===== config.mk =====
export PLATFORM = ihp-sg13g2
export DESIGN_NAME = approx_add_pipe
export DESIGN_NICKNAME = d
export VERILOG_FILES = /design/src/rtl/approx_add_pipe.sv
export SDC_FILE = /design/constraint.sdc
export NUM_CORES = 1
export LEC_CHECK = 0
export BUFFER_PORTS_ARGS = -buffer_cell sg13g2_buf_4
export CAP_MARGIN = 20
export CELL_PAD_IN_SITES_DETAIL_PLACEMENT = 0
export CELL_PAD_IN_SITES_GLOBAL_PLACEMENT = 1
export CORE_MARGIN = 30
export CORE_UTILIZATION = 25
export CTS_CLUSTER_SIZE = 5
export DETAILED_ROUTE_END_ITERATION = 10
export PLACE_DENSITY_LB_ADDON = 0.1
export SYNTH_ARGS = -nofsm -noshare
export SYNTH_HDL_FRONTEND = slang
export SYNTH_SLANG_ARGS = --single-unit

===== constraint.sdc =====
create_clock -name clk -period 2.42 [get_ports clk]
set_input_delay 0.242 -clock clk [delete_from_list [all_inputs] [get_ports clk]]
set_output_delay 0.242 -clock clk [all_outputs]
set_load 0.05 [all_outputs]

===== src/rtl/approx_add_pipe.sv =====
// Pipelined unsigned adder with a runtime-selectable exact or lower-part-OR (LOA) mode.
// The carry chain is split into STAGES equal segments. Each segment is registered, and every
// stage has valid/ready flow control.
// Optional feature macro: APPROX_ADD_STATS_EN adds delivered-beat error statistics. These are
// computed against an exact sum that travels down the pipe alongside each beat.
module approx_add_pipe #(
  parameter int unsigned WIDTH      = 16,
  parameter int unsigned APPROX_LSB = 4,
  parameter int unsigned STAGES     = 2
) (
  input  logic             clk,
  input  logic             rst_n,
  input  logic             in_valid,
  output logic             in_ready,
  input  logic [WIDTH-1:0] in_a,
  input  logic [WIDTH-1:0] in_b,
  input  logic             in_mode,
  output logic             out_valid,
  input  logic             out_ready,
  output logic [WIDTH:0]   out_sum,
  output logic             out_mode
`ifdef APPROX_ADD_STATS_EN
  ,
  output logic [31:0]      stat_beats,
  output logic [31:0]      stat_err_cnt,
  output logic [WIDTH-1:0] stat_max_err,
  input  logic             stat_clr
`endif
);

  localparam int SegW = int'(WIDTH / STAGES);
  localparam int K    = int'(APPROX_LSB);

  // Per-stage state: segment sums accumulated so far, carry out, raw operands, mode
  logic [STAGES-1:0]            r_vld;
  logic [STAGES-1:0]            r_mode;
  logic [STAGES-1:0]            r_cy;
  logic [STAGES-1:0][WIDTH-1:0] r_a;
  logic [STAGES-1:0][WIDTH-1:0] r_b;
  logic [STAGES-1:0][WIDTH-1:0] r_sum;

  // Inputs seen by each stage (port side for stage 0, previous register otherwise)
  logic [STAGES-1:0]            w_src_vld;
  logic [STAGES-1:0]            w_src_mode;
  logic [STAGES-1:0]            w_src_cy;
  logic [STAGES-1:0][WIDTH-1:0] w_src_a;
  logic [STAGES-1:0][WIDTH-1:0] w_src_b;
  logic [STAGES-1:0][WIDTH-1:0] w_src_sum;

  logic [STAGES-1:0][WIDTH-1:0] w_nxt_sum;
  logic [STAGES-1:0]            w_nxt_cy;
  logic [STAGES-1:0]            w_free;

  // Operand and register bits outside a stage's live segment are intentionally unread
  logic w_unused;
  assign w_unused = ^{r_a, r_b};

  // Route each stage's source: ports into stage 0, stage s-1 registers into stage s
  always_comb begin
    w_src_vld  = '0;
    w_src_mode = '0;
    w_src_cy   = '0;
    w_src_a    = '0;
    w_src_b    = '0;
    w_src_sum  = '0;
    w_src_vld[0]  = in_valid;
    w_src_mode[0] = in_mode;
    w_src_a[0]    = in_a;
    w_src_b[0]    = in_b;
    for (int s = 1; s < STAGES; s++) begin
      w_src_vld[s]  = r_vld[s-1];
      w_src_mode[s] = r_mode[s-1];
      w_src_cy[s]   = r_cy[s-1];
      w_src_a[s]    = r_a[s-1];
      w_src_b[s]    = r_b[s-1];
      w_src_sum[s]  = r_sum[s-1];
    end
  end

  // Ripple each stage's segment; in approx mode bits below K are OR'd and the only carry
  // leaving the OR region is a[K-1]&b[K-1], injected at bit K whichever segment holds it
  always_comb begin
    w_nxt_sum = w_src_sum;
    w_nxt_cy  = '0;
    for (int s = 0; s < int'(STAGES); s++) begin
      logic c;
      logic va;
      logic vb;
      int   idx;
      c = w_src_cy[s];
      for (int i = 0; i < SegW; i++) begin
        idx = s * SegW + i;
        va  = w_src_a[s][idx];
        vb  = w_src_b[s][idx];
        if (w_src_mode[s] && (idx < K)) begin
          w_nxt_sum[s][idx] = va | vb;
          c = (idx == K - 1) ? (va & vb) : 1'b0;
        end else begin
          w_nxt_sum[s][idx] = va ^ vb ^ c;
          c = (va & vb) | (c & (va ^ vb));
        end
      end
      w_nxt_cy[s] = c;
    end
  end

  // A stage may load when it is empty or its contents move on this cycle
  always_comb begin
    w_free = '0;
    w_free[STAGES-1] = ~r_vld[STAGES-1] | out_ready;
    for (int s = int'(STAGES) - 2; s >= 0; s--) begin
      w_free[s] = ~r_vld[s] | w_free[s+1];
    end
  end

  assign in_ready = w_free[0];

  // Pipeline registers; data only moves when a valid beat arrives, so a held output stays put
  always_ff @(posedge clk or negedge rst_n) begin
    if (!rst_n) begin
      r_vld  <= '0;
      r_mode <= '0;
      r_cy   <= '0;
      r_a    <= '0;
      r_b    <= '0;
      r_sum  <= '0;
    end else begin
      for (int s = 0; s < int'(STAGES); s++) begin
        if (w_free[s]) begin
          r_vld[s] <= w_src_vld[s];
          if (w_src_vld[s]) begin
            r_mode[s] <= w_src_mode[s];
            r_cy[s]   <= w_nxt_cy[s];
            r_a[s]    <= w_src_a[s];
            r_b[s]    <= w_src_b[s];
            r_sum[s]  <= w_nxt_sum[s];
          end
        end
      end
    end
  end

  assign out_valid = r_vld[STAGES-1];
  assign out_sum   = {r_cy[STAGES-1], r_sum[STAGES-1]};
  assign out_mode  = r_mode[STAGES-1];

`ifdef APPROX_ADD_STATS_EN
  logic [STAGES-1:0][WIDTH:0] r_ex;
  logic [STAGES-1:0][WIDTH:0] w_src_ex;
  logic                       w_deliver;
  logic [WIDTH:0]             w_diff;
  logic [WIDTH-1:0]           w_err;

  // Exact reference sum enters with the beat and follows it stage by stage
  always_comb begin
    w_src_ex    = '0;
    w_src_ex[0] = {1'b0, in_a} + {1'b0, in_b};
    for (int s = 1; s < STAGES; s++) begin
      w_src_ex[s] = r_ex[s-1];
    end
  end

  // Exact-sum shadow registers, loaded under the same enables as the main path
  always_ff @(posedge clk or negedge rst_n) begin
    if (!rst_n) begin
      r_ex <= '0;
    end else begin
      for (int s = 0; s < int'(STAGES); s++) begin
        if (w_free[s] && w_src_vld[s]) begin
          r_ex[s] <= w_src_ex[s];
        end
      end
    end
  end

  assign w_deliver = out_valid & out_ready;
  // LOA error is at most 2^K <= 2^(WIDTH-1), so the low WIDTH bits hold it exactly
  assign w_diff    = (out_sum >= r_ex[STAGES-1]) ? (out_sum - r_ex[STAGES-1])
                                                 : (r_ex[STAGES-1] - out_sum);
  assign w_err     = w_diff[WIDTH-1:0];

  logic w_unused_diff;
  assign w_unused_diff = w_diff[WIDTH];

  // Statistics counters; clear wins over a same-cycle update
  always_ff @(posedge clk or negedge rst_n) begin
    if (!rst_n) begin
      stat_beats   <= '0;
      stat_err_cnt <= '0;
      stat_max_err <= '0;
    end else if (stat_clr) begin
      stat_beats   <= '0;
      stat_err_cnt <= '0;
      stat_max_err <= '0;
    end else if (w_deliver) begin
      if (stat_beats != '1) stat_beats <= stat_beats + 32'd1;
      if ((w_err != '0) && (stat_err_cnt != '1)) stat_err_cnt <= stat_err_cnt + 32'd1;
      if (w_err > stat_max_err) stat_max_err <= w_err;
    end
  end
`endif

endmodule


# [Word level (Yosys, flattened, before mapping)]
# Index checks and enable logic that the tools add are counted.
[classes] n_reduce_logical=2 n_mux=8 bitwise_logic=85
[ops] operator="$and A1 B1 Y1" count=31
[ops] operator="$xor A1 B1 Y1" count=31
[ops] operator="$or A1 B1 Y1" count=21
[ops] operator="$mux W1" count=8
[ops] operator="$reduce_and A2 Y1" count=2
[ops] operator="$not A1 Y1" count=2
[word_totals] out_inout_bits=20 regBits=62 wordCells=105

# [Logic depth before layout (Yosys ltp)]
# Gate-level depths: netlist of run 1.
[depth] ltp_word=19 ltp_mapped=8

# [Least setup slack after synthesis of run 1]
# No wires, ideal clock.
[synth_path] kind="reg2reg" startpoint="register r_vld[1]" endpoint="register r_a[11] (netlist name)" stages_incl_launch_ff=6 n_path_buf=2 setup_time_ns=0.122 t_arrival_ns=1.499 period_less_slack_ns=1.621 path_slack_ns=0.799 path_cell_list="dfrbpq_1 > nand3b_1 > nand2_1 > buf_1 > buf_1 > mux2_1"
[synth_between] elab_chain_cells=4
[synth_rtl] element="start: declaration" line_no="35" text="logic [STAGES-1:0] r_vld;"
[synth_rtl] element="start signal: indexed assignment" line_no="130" text="r_vld[s] <= w_src_vld[s];"
[synth_rtl] element="$not A1 Y1" line_no="110" text="w_free[STAGES-1] = ~r_vld[STAGES-1] | out_ready;"
[synth_rtl] element="$or A1 B1 Y1" line_no="110"
[synth_rtl] element="$or A1 B1 Y1" line_no="112" text="w_free[s] = ~r_vld[s] | w_free[s+1];"
[synth_rtl] element="via in_ready" line_no="14" text="output logic in_ready,"
[synth_rtl] element="$reduce_and A2 Y1 (no line)"
[synth_rtl] element="end signal: indexed assignment" line_no="134" text="r_a[s] <= w_src_a[s];"
[synth_rtl] element="end: declaration" line_no="38" text="logic [STAGES-1:0][WIDTH-1:0] r_a;"
# The timed path passes the listed nets, and every way through them passes these cells.
# A chain may end at the register's enable or synchronous reset.

# [Final worst setup path of run 1]
[layout_path] startpoint="register r_b[8] (netlist name)" endpoint="register r_cy[1]"
[layout_between] elab_chain_cells=17 word_cells_on_any_way=18 cone_classes="bitwise (18)"
[layout_rtl] element="start: declaration" line_no="39" text="logic [STAGES-1:0][WIDTH-1:0] r_b;"
[layout_rtl] element="start signal: indexed assignment" line_no="135" text="r_b[s] <= w_src_b[s];"
[layout_rtl] element="$xor A1 B1 Y1" line_no="100" text="c = (va & vb) | (c & (va ^ vb));"
[layout_rtl] element="$and A1 B1 Y1" line_no="100"
[layout_rtl] element="$or A1 B1 Y1 (*)" line_no="100"
[layout_rtl] element="$and A1 B1 Y1 (*)" line_no="100"
[layout_rtl] element="$or A1 B1 Y1 (*)" line_no="100"
[layout_rtl] element="$and A1 B1 Y1 (*)" line_no="100"
[layout_rtl] element="$or A1 B1 Y1 (*)" line_no="100"
[layout_rtl] element="$and A1 B1 Y1 (*)" line_no="100"
[layout_rtl] element="$or A1 B1 Y1 (*)" line_no="100"
[layout_rtl] element="$and A1 B1 Y1 (*)" line_no="100"
[layout_rtl] element="$or A1 B1 Y1 (*)" line_no="100"
[layout_rtl] element="$and A1 B1 Y1 (*)" line_no="100"
[layout_rtl] element="$or A1 B1 Y1 (*)" line_no="100"
[layout_rtl] element="$and A1 B1 Y1 (*)" line_no="100"
[layout_rtl] element="$or A1 B1 Y1 (*)" line_no="100"
[layout_rtl] element="$and A1 B1 Y1 (*)" line_no="100"
[layout_rtl] element="$or A1 B1 Y1 (*)" line_no="100"
[layout_rtl] element="end signal: indexed assignment" line_no="133" text="r_cy[s] <= w_nxt_cy[s];"
[layout_rtl] element="end: declaration" line_no="37" text="logic [STAGES-1:0] r_cy;"
# Every way passes the cells marked *; elsewhere a longest branch is shown, timed or not.

==> results of run 1 <==
[critical path: stages, from the launching register on]
cell and delay (ps):
dfrbpq_1 240, o21ai_1 140, or2_1 130, a221oi_1 300
nor4_1 140, nor4_2 210, a21oi_1 110, o21ai_1 90
[sequential cells by signal (all words and copies together) (netlist names)]
name / flops
r_a: 8
r_vld: 2
r_b: 8
r_sum: 8
r_mode: 2
out_sum: 16
r_cy: 2
[metrics by stage]
stage	hold slack, ps	setup slack (ps)	instance area, um2
after CTS	156.7	934.7	5576
after detailed placement	276.3	806.9	5434
final	171.7	927.0	5576
after global placement	271.6	784.4	5434
after floorplan	260.3	798.7	4703
after global routing	134.7	790.8	5576
[layout by cell type (no fill, tap or decap)]
cell / count
a21o_1: 2
a21oi_1: 17
a21oi_2: 1
a221oi_1: 8
a22oi_1: 1
and2_1: 5
and3_1: 3
buf_1: 16
buf_4: 65
dfrbpq_1: 46
inv_1: 13
mux2_1: 26
nand2_1: 30
nand2b_1: 5
nand3_1: 5
nand3b_1: 3
nand4_1: 4
nor2_1: 10
nor3_1: 5
nor4_1: 3
nor4_2: 2
o21ai_1: 31
or2_1: 8
or3_1: 1
or3_2: 1
or4_2: 1
xnor2_1: 14
xor2_1: 9
[Yosys cell counts, drive strengths merged (3+ instances only)]
| cell type | number | share of area [%] |
|---|---|---|
| a21oi | 18 | 3.6 |
| a221oi | 8 | 2.5 |
| and2 | 5 | 0.96 |
| and3 | 3 | 0.81 |
| buf | 25 | 4.2 |
| dfrbpq | 46 | 48 |
| inv | 11 | 1.3 |
| mux2 | 26 | 10 |
| nand2 | 30 | 4.6 |
| nand2b | 5 | 0.96 |
| nand3 | 5 | 0.96 |
| nand3b | 3 | 0.81 |
| nand4 | 4 | 0.93 |
| nor2 | 10 | 1.5 |
| nor3 | 5 | 0.96 |
| nor4 | 5 | 1.6 |
| o21ai | 31 | 6.0 |
| or2 | 8 | 1.5 |
| xnor2 | 14 | 4.3 |
| xor2 | 9 | 2.8 |
[metal layers]
metal / wire [um] / GRT usage, % / vias to the layer above / part of all wire (%)
Metal1: - / - / 1106 / -
Metal2: 5462 / 8.758 / 824 / 57
Metal3: 4055 / 5.418 / 14 / 42
Metal4: 127 / 0.02272 / 0 / 1.3
Metal5: 0 / 0 / - / 0
[where the power goes]
part	switching, mW	internal, mW
clock network	0.169	0.139
logic	0.382	0.289
registers	0.0820	1.25
[layout make-up]
cell class	count	area, um2	area share (%)
clock buffer	9	130.6	2.343
clock inverter	2	10.89	0.1952
inverter	11	59.88	1.074
multi-input combinational	195	2192	39.31
sequential	46	2253	40.42
timing repair buffer	72	929.0	16.66
[worst max path at each step]
stage                   from  endpoint  cells after the start
floorplan           r_vld[1]   r_a[11]                      5
global placement     in_mode   r_cy[0]                      9
detailed placement   in_mode   r_cy[0]                      9
CTS                   r_b[8]   r_cy[1]                      7
global route          r_b[8]   r_cy[1]                      7
finish                r_b[8]   r_cy[1]                      7
[logic make-up after synthesis]
| group | after synthesis | synth area share, % |
|---|---|---|
| AO/OA/AOI/OAI | 60 | 12.81 |
| XOR/XNOR | 23 | 7.099 |
| buffers and inverters | 36 | 5.478 |
| flip-flops | 46 | 47.92 |
| multiplexers | 26 | 10.03 |
| AND/OR/NAND/NOR | 86 | 16.67 |
==> key figures, run 1 <==
Outcome
  • Outcome: completed

Synthesis
  • Synth unique cells: 28
  • Net Count, Synth: about 310
  • Flops & latches, synth: 46
  • Synthesized area: around 4700 um2
  • Synth Flop Type: dfrbpq_1
  • Synthesized instance count: around 280
  • Syn Area/Cell: 16.98 um2
  • Yosys warning total: 1
  • Post-synthesis sequential area ratio: 47.92%

Placed design
  • Post-Place Cells: 324
  • Routability-driven placement congestion ratio: between 0.5 and 0.6
  • Port bufs: 56
  • Post-DP HPWL: 7978 um

Drt
  • Number of remaining DRC errors: 0
  • Via count: slightly below 2000
  • Pre-antenna DRT Iters: 4
  • Post-Route WL: around 9600 um
  • Routed len/inst: approximately 29 um
  • Post-detailed-route count of antenna-violating nets: 0
  • Vias per cell: 5.803
  • Iter 0 DRT Violations: 82

STA
  • Final worst path period need: approximately 1500 ps
  • Setup TNS: 0 ps
  • Final Cycle Share: approximately three fifths
  • Worst Tran Pin Value: around 350 ps
  • FMAX: around 670 MHz
  • RSZ-0062 raised after global routing: false
  • Slew Viols, Final: 0
  • Hold Vio Cnt, Final: 0
  • Worst Skew: between 5 and 6 ps
  • Final setup vio count: 0
  • Max-fanout violation count: 0
  • Slew margin rel.: roughly 86%

CTS
  • Hold_buf cts: 0
  • Clock-pin slew on the worst setup and hold paths: around 50 ps
  • TritonCTS Buffers: 9
  • Clock latency on the worst-skew pair: about 230 ps
  • Post CTS Setup Buffer Count: 0
  • Clk root buf: buf_4
  • CTS tree: done
  • Gates resized, CTS repair: 0
  • Max clock buf depth: 2
  • CTS H-tree depth: 3
  • CTS Sinks: 46

Setup path
  • Reg-to-reg slack, setup: between 900 and 1000 ps
  • Capturing point of the worst reg2reg path: r_cy[1]
  • CP Class: register to register
  • Crit Path Max Fanout: 6
  • Crit start category: register
  • Worst R2R Start: r_b[8]
  • Critical Path AT: approximately 1600 ps
  • Critical Path RT: about 2500 ps
  • Worst r2r path cells: 7
  • Nature of the critical path endpoint: register

Power and ir drop
  • Worst vdd ir: approximately 0.0038 V
  • Ratio of total power to cell area: between 400 and 500 nW/um2
  • P_leak: approximately 840 nW
  • Total chip power: 2.313 mW

Min path
  • Hold path depth: 2
  • Hold Path End: r_vld[0]
  • Hold Path Class: input pin to register
  • HP Start: in_valid

Global route
  • Grt ovf: 0
  • First-pass GRT wire length: between 10000 and 15000 um
  • Antenna violations before repair: 0
  • Largest net degree at the start of global routing: 9
  • Vias in the first global route: ~2200
  • GRT Resource Usage Total: roughly 3.5%

Cells and area
  • Antenna diodes: 0
  • Share of cells above drive strength 1: 20.90%
  • Post-layout instance count excluding filler cells: 335
  • Post-layout util: 29.95%
  • Layout Area Growth over Synthesis: 18.56%
  • Fillcell total: around 1300
  • Fin nets: between 300 and 400

Job
  • Max Cap Viol: 0

Floorplan
  • FP Rows: 36
  • N_taps: 0
  • DIE AREA: 38870 um2
  • Initial Utilization: 25.26%
  • Die width: roughly 200 um
  • I/O pins: between 50 and 60
  • Core area: 18620 um2
  • Die Span Y: 197.2 um
Note: power is estimated with default switching activity, not from simulation.
==> inputs of run 2 (changes only) <==
==> constraint.sdc (replaced) <==
create_clock -name clk -period 1.41 [get_ports clk]
set_input_delay 0.141 -clock clk [delete_from_list [all_inputs] [get_ports clk]]
set_output_delay 0.141 -clock clk [all_outputs]
set_load 0.05 [all_outputs]
==> run 2 against run 1 <==
  * Worst hold slack worse by 100 ps
  * Total power increased by 76%
  * Critical endpoint is now out_sum[15]
  * Count of clock-buffer cells in the layout grew 5
==> key figures, run 2 (synthesized netlist as in run 1, its figures left out) <==
Setup path
  • Critical Path AT: approximately 1400 ps
  • Crit Path Max Fanout: 6
  • Nature of the critical path endpoint: register
  • Worst R2R Start: r_cy[0]
  • CP Class: register to register
  • Worst r2r path cells: 8
  • Critical Path RT: between 1500 and 2000 ps
  • Capturing point of the worst reg2reg path: out_sum[15]
  • Reg-to-reg slack, setup: 110 ps
  • Crit start category: register

STA
  • Slew Viols, Final: 0
  • Final Cycle Share: between 90 and 100%
  • Final worst path period need: roughly 1300 ps
  • Worst Tran Pin Value: between 200 and 250 ps
  • Max-fanout violation count: 0
  • Slew margin rel.: between 90% and 100%
  • RSZ-0062 raised after global routing: true
  • Worst Skew: about 3.3 ps
  • Tightest hold margin: 68.24 ps
  • FMAX: 767.6 MHz
  • Setup TNS: 0 ps
  • Final setup margin: roughly 110 ps
  • Final setup vio count: 0
  • Hold Vio Cnt, Final: 0

Floorplan
  • N_taps: 0
  • DIE AREA: 38870 um2
  • I/O pins: 57
  • Die width: 197.2 um
  • Initial Utilization: ~25%
  • FP Rows: 36
  • Core area: about 19000 um2
  • Die Span Y: 197.2 um

Drt
  • Metal2 Wirelength: around 5400 um
  • Routed len/inst: 26.83 um
  • Via count: around 2100
  • Pre-antenna DRT Iters: 4
  • Post-detailed-route count of antenna-violating nets: 0
  • Iter 0 DRT Violations: between 60 and 70
  • WL Metal3: roughly 4400 um
  • Routed wl Metal4: around 3 um
  • Number of remaining DRC errors: 0
  • Vias per cell: between 5 and 6
  • Post-Route WL: roughly 10000 um

Cells and area
  • Antenna diodes: 0
  • Commonest non-fill, non-tap cell in the layout: buf_4
  • Share of cells above drive strength 1: 23.14%
  • Max reg flops: 16
  • Layout Area Growth over Synthesis: 24.34%
  • Post-route cell area: 5848 um2
  • Post-layout util: a little under a third
  • Post-layout instance count excluding filler cells: roughly 360
  • Most frequent cells in the layout: buf_4, dfrbpq_1, buf_1, o21ai_1, nand2_1
  • Fillcell total: about 1300
  • Fin nets: 395

Placed design
  • Pre-CTS setup slack: -21.84 ps
  • Port bufs: 56
  • DP Area: approximately 5600 um2
  • Post-DP HPWL: between 8000 and 9000 um
  • Routability-driven placement congestion ratio: 0.5064
  • Post-Place Cells: 344

Min path
  • HP Start: in_valid
  • Hold path depth: 2
  • Hold Path End: r_vld[0]
  • Hold Path Class: input pin to register

Power and ir drop
  • P_leak: between 800 and 900 nW
  • Ratio of total power to cell area: about 700 nW/um2
  • Total chip power: 4.076 mW
  • Worst vdd ir: roughly 0.0032 V

Global route
  • Grt ovf: 0
  • Antenna violations before repair: 0
  • First-pass GRT wire length: approximately 15000 um
  • GRT Resource Usage Total: 3.510%
  • Largest net degree at the start of global routing: 9
  • Vias in the first global route: ~2300

CTS
  • CTS H-tree depth: 3
  • Clock latency on the worst-skew pair: between 200 and 250 ps
  • CTS Sinks: between 40 and 50
  • Clock-pin slew on the worst setup and hold paths: around 50 ps
  • CTS tree: done
  • Max clock buf depth: 2
  • Clk root buf: buf_4
  • Hold_buf cts: 0
  • TritonCTS Buffers: 9

Job
  • Max Cap Viol: 0

Outcome
  • Outcome: completed
-- run 2: changes by cell type in the layout (fill, tap and decap cells not counted) --
| cell | before | now |
|---|---|---|
| buf_1 | 16 | 36 |
| buf_2 | 0 | 5 |
| dfrbpq_1 | 46 | 41 |
| dfrbpq_2 | 0 | 5 |
| buf_8 | 0 | 2 |
| buf_4 | 65 | 66 |
| nor4_1 | 3 | 2 |
| nor4_2 | 2 | 3 |
-- run 2: worst max-delay path by stage --
stage / end / cells after the start / start / slack [ps]
floorplan: r_a[11] / 5 / r_vld[1] / 10
global placement: out_sum[15] / 7 / r_cy[0] / -3
detailed placement: out_sum[15] / 7 / r_cy[0] / -20
CTS: out_sum[15] / 8 / r_cy[0] / 40
global route: out_sum[15] / 8 / r_cy[0] / -7
finish: out_sum[15] / 8 / r_cy[0] / 110
-- run 2: routing by layer --
layer   share of wire, %  vias to the layer above  GRT usage (%)
Metal1                 -                     1155              -
Metal3                45                        2          5.621
Metal5                 0                        -              0
Metal4             0.031                        0              0
Metal2                55                      899          8.758
-- run 2: worst max-delay path, cell delays in order (launching register included) --
cell      delay [ps]
dfrbpq_2         220
a21o_1           130
a221oi_1         140
a221oi_1         100
buf_2            110
nor4_1           180
nor4_2           100
xnor2_1          110
o21ai_1           80
-- run 2: layout make-up --
| type | count | area, um2 | share of cell area [%] |
|---|---|---|---|
| sequential | 46 | 2263 | 38.69 |
| multi-input combinational | 195 | 2203 | 37.67 |
| timing repair buffer | 95 | 1145 | 19.58 |
| clock buffer | 14 | 166.9 | 2.854 |
| inverter | 11 | 59.88 | 1.024 |
| clock inverter | 2 | 10.89 | 0.1862 |
-- run 2: power breakdown --
part | total [mW] | switching [mW] | internal (mW)
logic | 1.21 | 0.675 | 0.531
registers | 2.29 | 0.135 | 2.15
clock network | 0.583 | 0.304 | 0.279
total | 4.08 | 1.11 | 2.96
-- run 2: what timing repair did --
item                       4_1_cts  5_1_grt
pin swaps                        1        4
setup endpoints to repair        2        4
setup buffers                    1        2
resized for setup                0        5
==> inputs of run 3 (changes only) <==
--- a/config.mk
+++ b/config.mk
@@ -7,13 +7,10 @@
 export LEC_CHECK = 0
 export BUFFER_PORTS_ARGS = -buffer_cell sg13g2_buf_4
 export CAP_MARGIN = 20
-export CELL_PAD_IN_SITES_DETAIL_PLACEMENT = 0
-export CELL_PAD_IN_SITES_GLOBAL_PLACEMENT = 1
 export CORE_MARGIN = 30
 export CORE_UTILIZATION = 25
 export CTS_CLUSTER_SIZE = 5
 export DETAILED_ROUTE_END_ITERATION = 10
-export PLACE_DENSITY_LB_ADDON = 0.1
 export SYNTH_ARGS = -nofsm -noshare
 export SYNTH_HDL_FRONTEND = slang
 export SYNTH_SLANG_ARGS = --single-unit
==> run 3 against run 2 <==
  * Final cell count down 3.9%
  * Utilization down 0.79 points
  * Critical endpoint unchanged
  * Die area unchanged
  * Combinational power about the same
  * Flip-flop and latch count unchanged
  * Count of clock-buffer cells in the layout unchanged
  * Sequential power about the same
==> key figures, run 3 (synthesized netlist as in run 1, its figures left out) <==
Global route
  • First-pass GRT wire length: approximately 14000 um
  • Vias in the first global route: roughly 2100
  • Largest net degree at the start of global routing: 9
  • GRT Resource Usage Total: 3.313%
  • Grt ovf: 0
  • Antenna violations before repair: 0

Floorplan
  • Die width: about 200 um
  • FP Rows: 36
  • N_taps: 0
  • DIE AREA: roughly 39000 um2
  • Die Span Y: about 200 um
  • Initial Utilization: about a quarter
  • Core area: ~19000 um2
  • I/O pins: 57

Cells and area
  • Share of cells above drive strength 1: 22.35%
  • Post-layout util: between 30% and 40%
  • Fillcell total: ~1200
  • Most frequent cells in the layout: buf_4, dfrbpq_1, o21ai_1, nand2_1, mux2_1
  • Fin nets: 381
  • Layout Area Growth over Synthesis: 21.22%
  • Commonest non-fill, non-tap cell in the layout: buf_4
  • Antenna diodes: 0
  • Post-route cell area: ~5700 um2
  • Post-layout instance count excluding filler cells: around 350
  • Max reg flops: 16

STA
  • Final worst path period need: between 1000 and 1500 ps
  • Slew Viols, Final: 0
  • Slew margin rel.: ~90%
  • FMAX: approximately 750 MHz
  • Worst Tran Pin Value: ~240 ps
  • Final Cycle Share: 94.90%
  • Final setup vio count: 0
  • RSZ-0062 raised after global routing: false
  • Worst Skew: 5.704 ps
  • Setup TNS: 0 ps
  • Hold Vio Cnt, Final: 0
  • Max-fanout violation count: 0

Placed design
  • DP Area: roughly 5500 um2
  • Post-Place Cells: 331
  • Post-DP HPWL: 7885 um
  • Port bufs: 56
  • Routability-driven placement congestion ratio: 0.4987

CTS
  • Clock-pin slew on the worst setup and hold paths: approximately 50 ps
  • CTS Sinks: 46
  • TritonCTS Buffers: 9
  • Clk root buf: buf_4
  • CTS tree: done
  • Hold_buf cts: 0
  • Max clock buf depth: 2
  • CTS H-tree depth: 3
  • Clock latency on the worst-skew pair: 230 ps

Setup path
  • CP Cell Sequence: a21o_1 -> a221oi_1 -> a221oi_1 -> buf_2 -> nor4_1 -> nor4_2 -> xnor2_1 -> o21ai_1
  • Top Family by Delay on Critical Path: compound AO/OA/AOI/OAI gates
  • CP Class: register to register
  • Nature of the critical path endpoint: register
  • Crit start category: register
  • Critical Path RT: 1510 ps
  • CP peak stage delay: between 200 and 250 ps
  • Crit Path Max Fanout: 6
  • Reg-to-reg slack, setup: 70 ps
  • Critical Path Slowest Stage Cell: dfrbpq_1
  • Critical Path AT: 1430 ps
  • Worst path bufs/invs: 1
  • CP dominant cell by count: a221oi_1

Job
  • Max Cap Viol: 0

Drt
  • Metal2 Wirelength: between 5000 and 6000 um
  • Routed len/inst: roughly 27 um
  • Iter 0 DRT Violations: 95
  • Routed wl Metal4: between 100 and 150 um
  • Post-detailed-route count of antenna-violating nets: 0
  • WL Metal3: slightly below 4000 um
  • Number of remaining DRC errors: 0
  • Post-Route WL: approximately 9500 um
  • Pre-antenna DRT Iters: 4
  • DR top layer: Metal4
  • Via count: 2068
  • Vias per cell: roughly 5.9

Min path
  • Hold Path Class: input pin to register

Power and ir drop
  • Ratio of total power to cell area: roughly 710 nW/um2
  • Worst vdd ir: 0.009360 V
  • P_leak: around 840 nW

Outcome
  • Outcome: completed
## run 3: changes by cell type in the layout (fill, tap and decap cells not counted)
cell      previous run  this run
buf_2                5         6
dfrbpq_2             5         1
buf_8                2         0
buf_4               66        65
dfrbpq_1            41        45
buf_1               36        24
## run 3: repair_timing
| item | 4_1_cts | 5_1_grt |
|---|---|---|
| gates resized for setup | 0 | 1 |
| setup buffers | 2 | 0 |
| endpoints found under the setup margin | 2 | 1 |
| pin swaps | 1 | 0 |
## run 3: area by class of cell
type	count	area [um2]	share of cell area, %
Sequential cell	46	2255	39.56
Multi-Input combinational cell	195	2203	38.64
Timing Repair Buffer	81	1005	17.63
Clock buffer	14	166.9	2.928
Inverter	11	59.88	1.050
Clock inverter	2	10.89	0.1910
## run 3: worst register-to-register path, stage delays in order, from the launching register on
cell	delay, ps
dfrbpq_1	230
a21o_1	140
a221oi_1	140
a221oi_1	90
buf_2	110
nor4_1	190
nor4_2	100
xnor2_1	110
o21ai_1	90
## run 3: report_power, final
group | switching [mW] | internal (mW)
logic | 0.668 | 0.510
registers | 0.145 | 2.15
clock network | 0.287 | 0.279
total | 1.10 | 2.94
## run 3: final timing paths
| check | from | cells after the start | end |
|---|---|---|---|
| hold reg to reg | r_sum[6] | 2 | r_sum[6] |
| hold / removal | in_valid | 2 | r_vld[0] |
| max in group asynchronous | rst_n | 3 | r_b[12] |
| setup / recovery | r_cy[0] | 8 | out_sum[15] |
| setup reg to reg | r_cy[0] | 8 | out_sum[15] |
| min in group asynchronous | rst_n | 1 | r_vld[0] |
## run 3: routing by layer
layer	vias to the layer above	GRT usage (%)
Metal1	1128	-
Metal2	916	8.906
Metal3	24	4.808
Metal4	0	0
Metal5	-	0
## run 3: metrics by stage
step / power, mW / setup WS, ps / hold WS (ps)
after global routing: 4.232 / 12.81 / 58.14
final: 4.036 / 71.87 / 73.16
after global placement: 3.488 / 10.34 / 273.3
after CTS: 4.092 / 67.33 / 60.62
after detailed placement: 3.513 / -56.93 / 277.4
after floorplan: 3.099 / 9.578 / 237.8
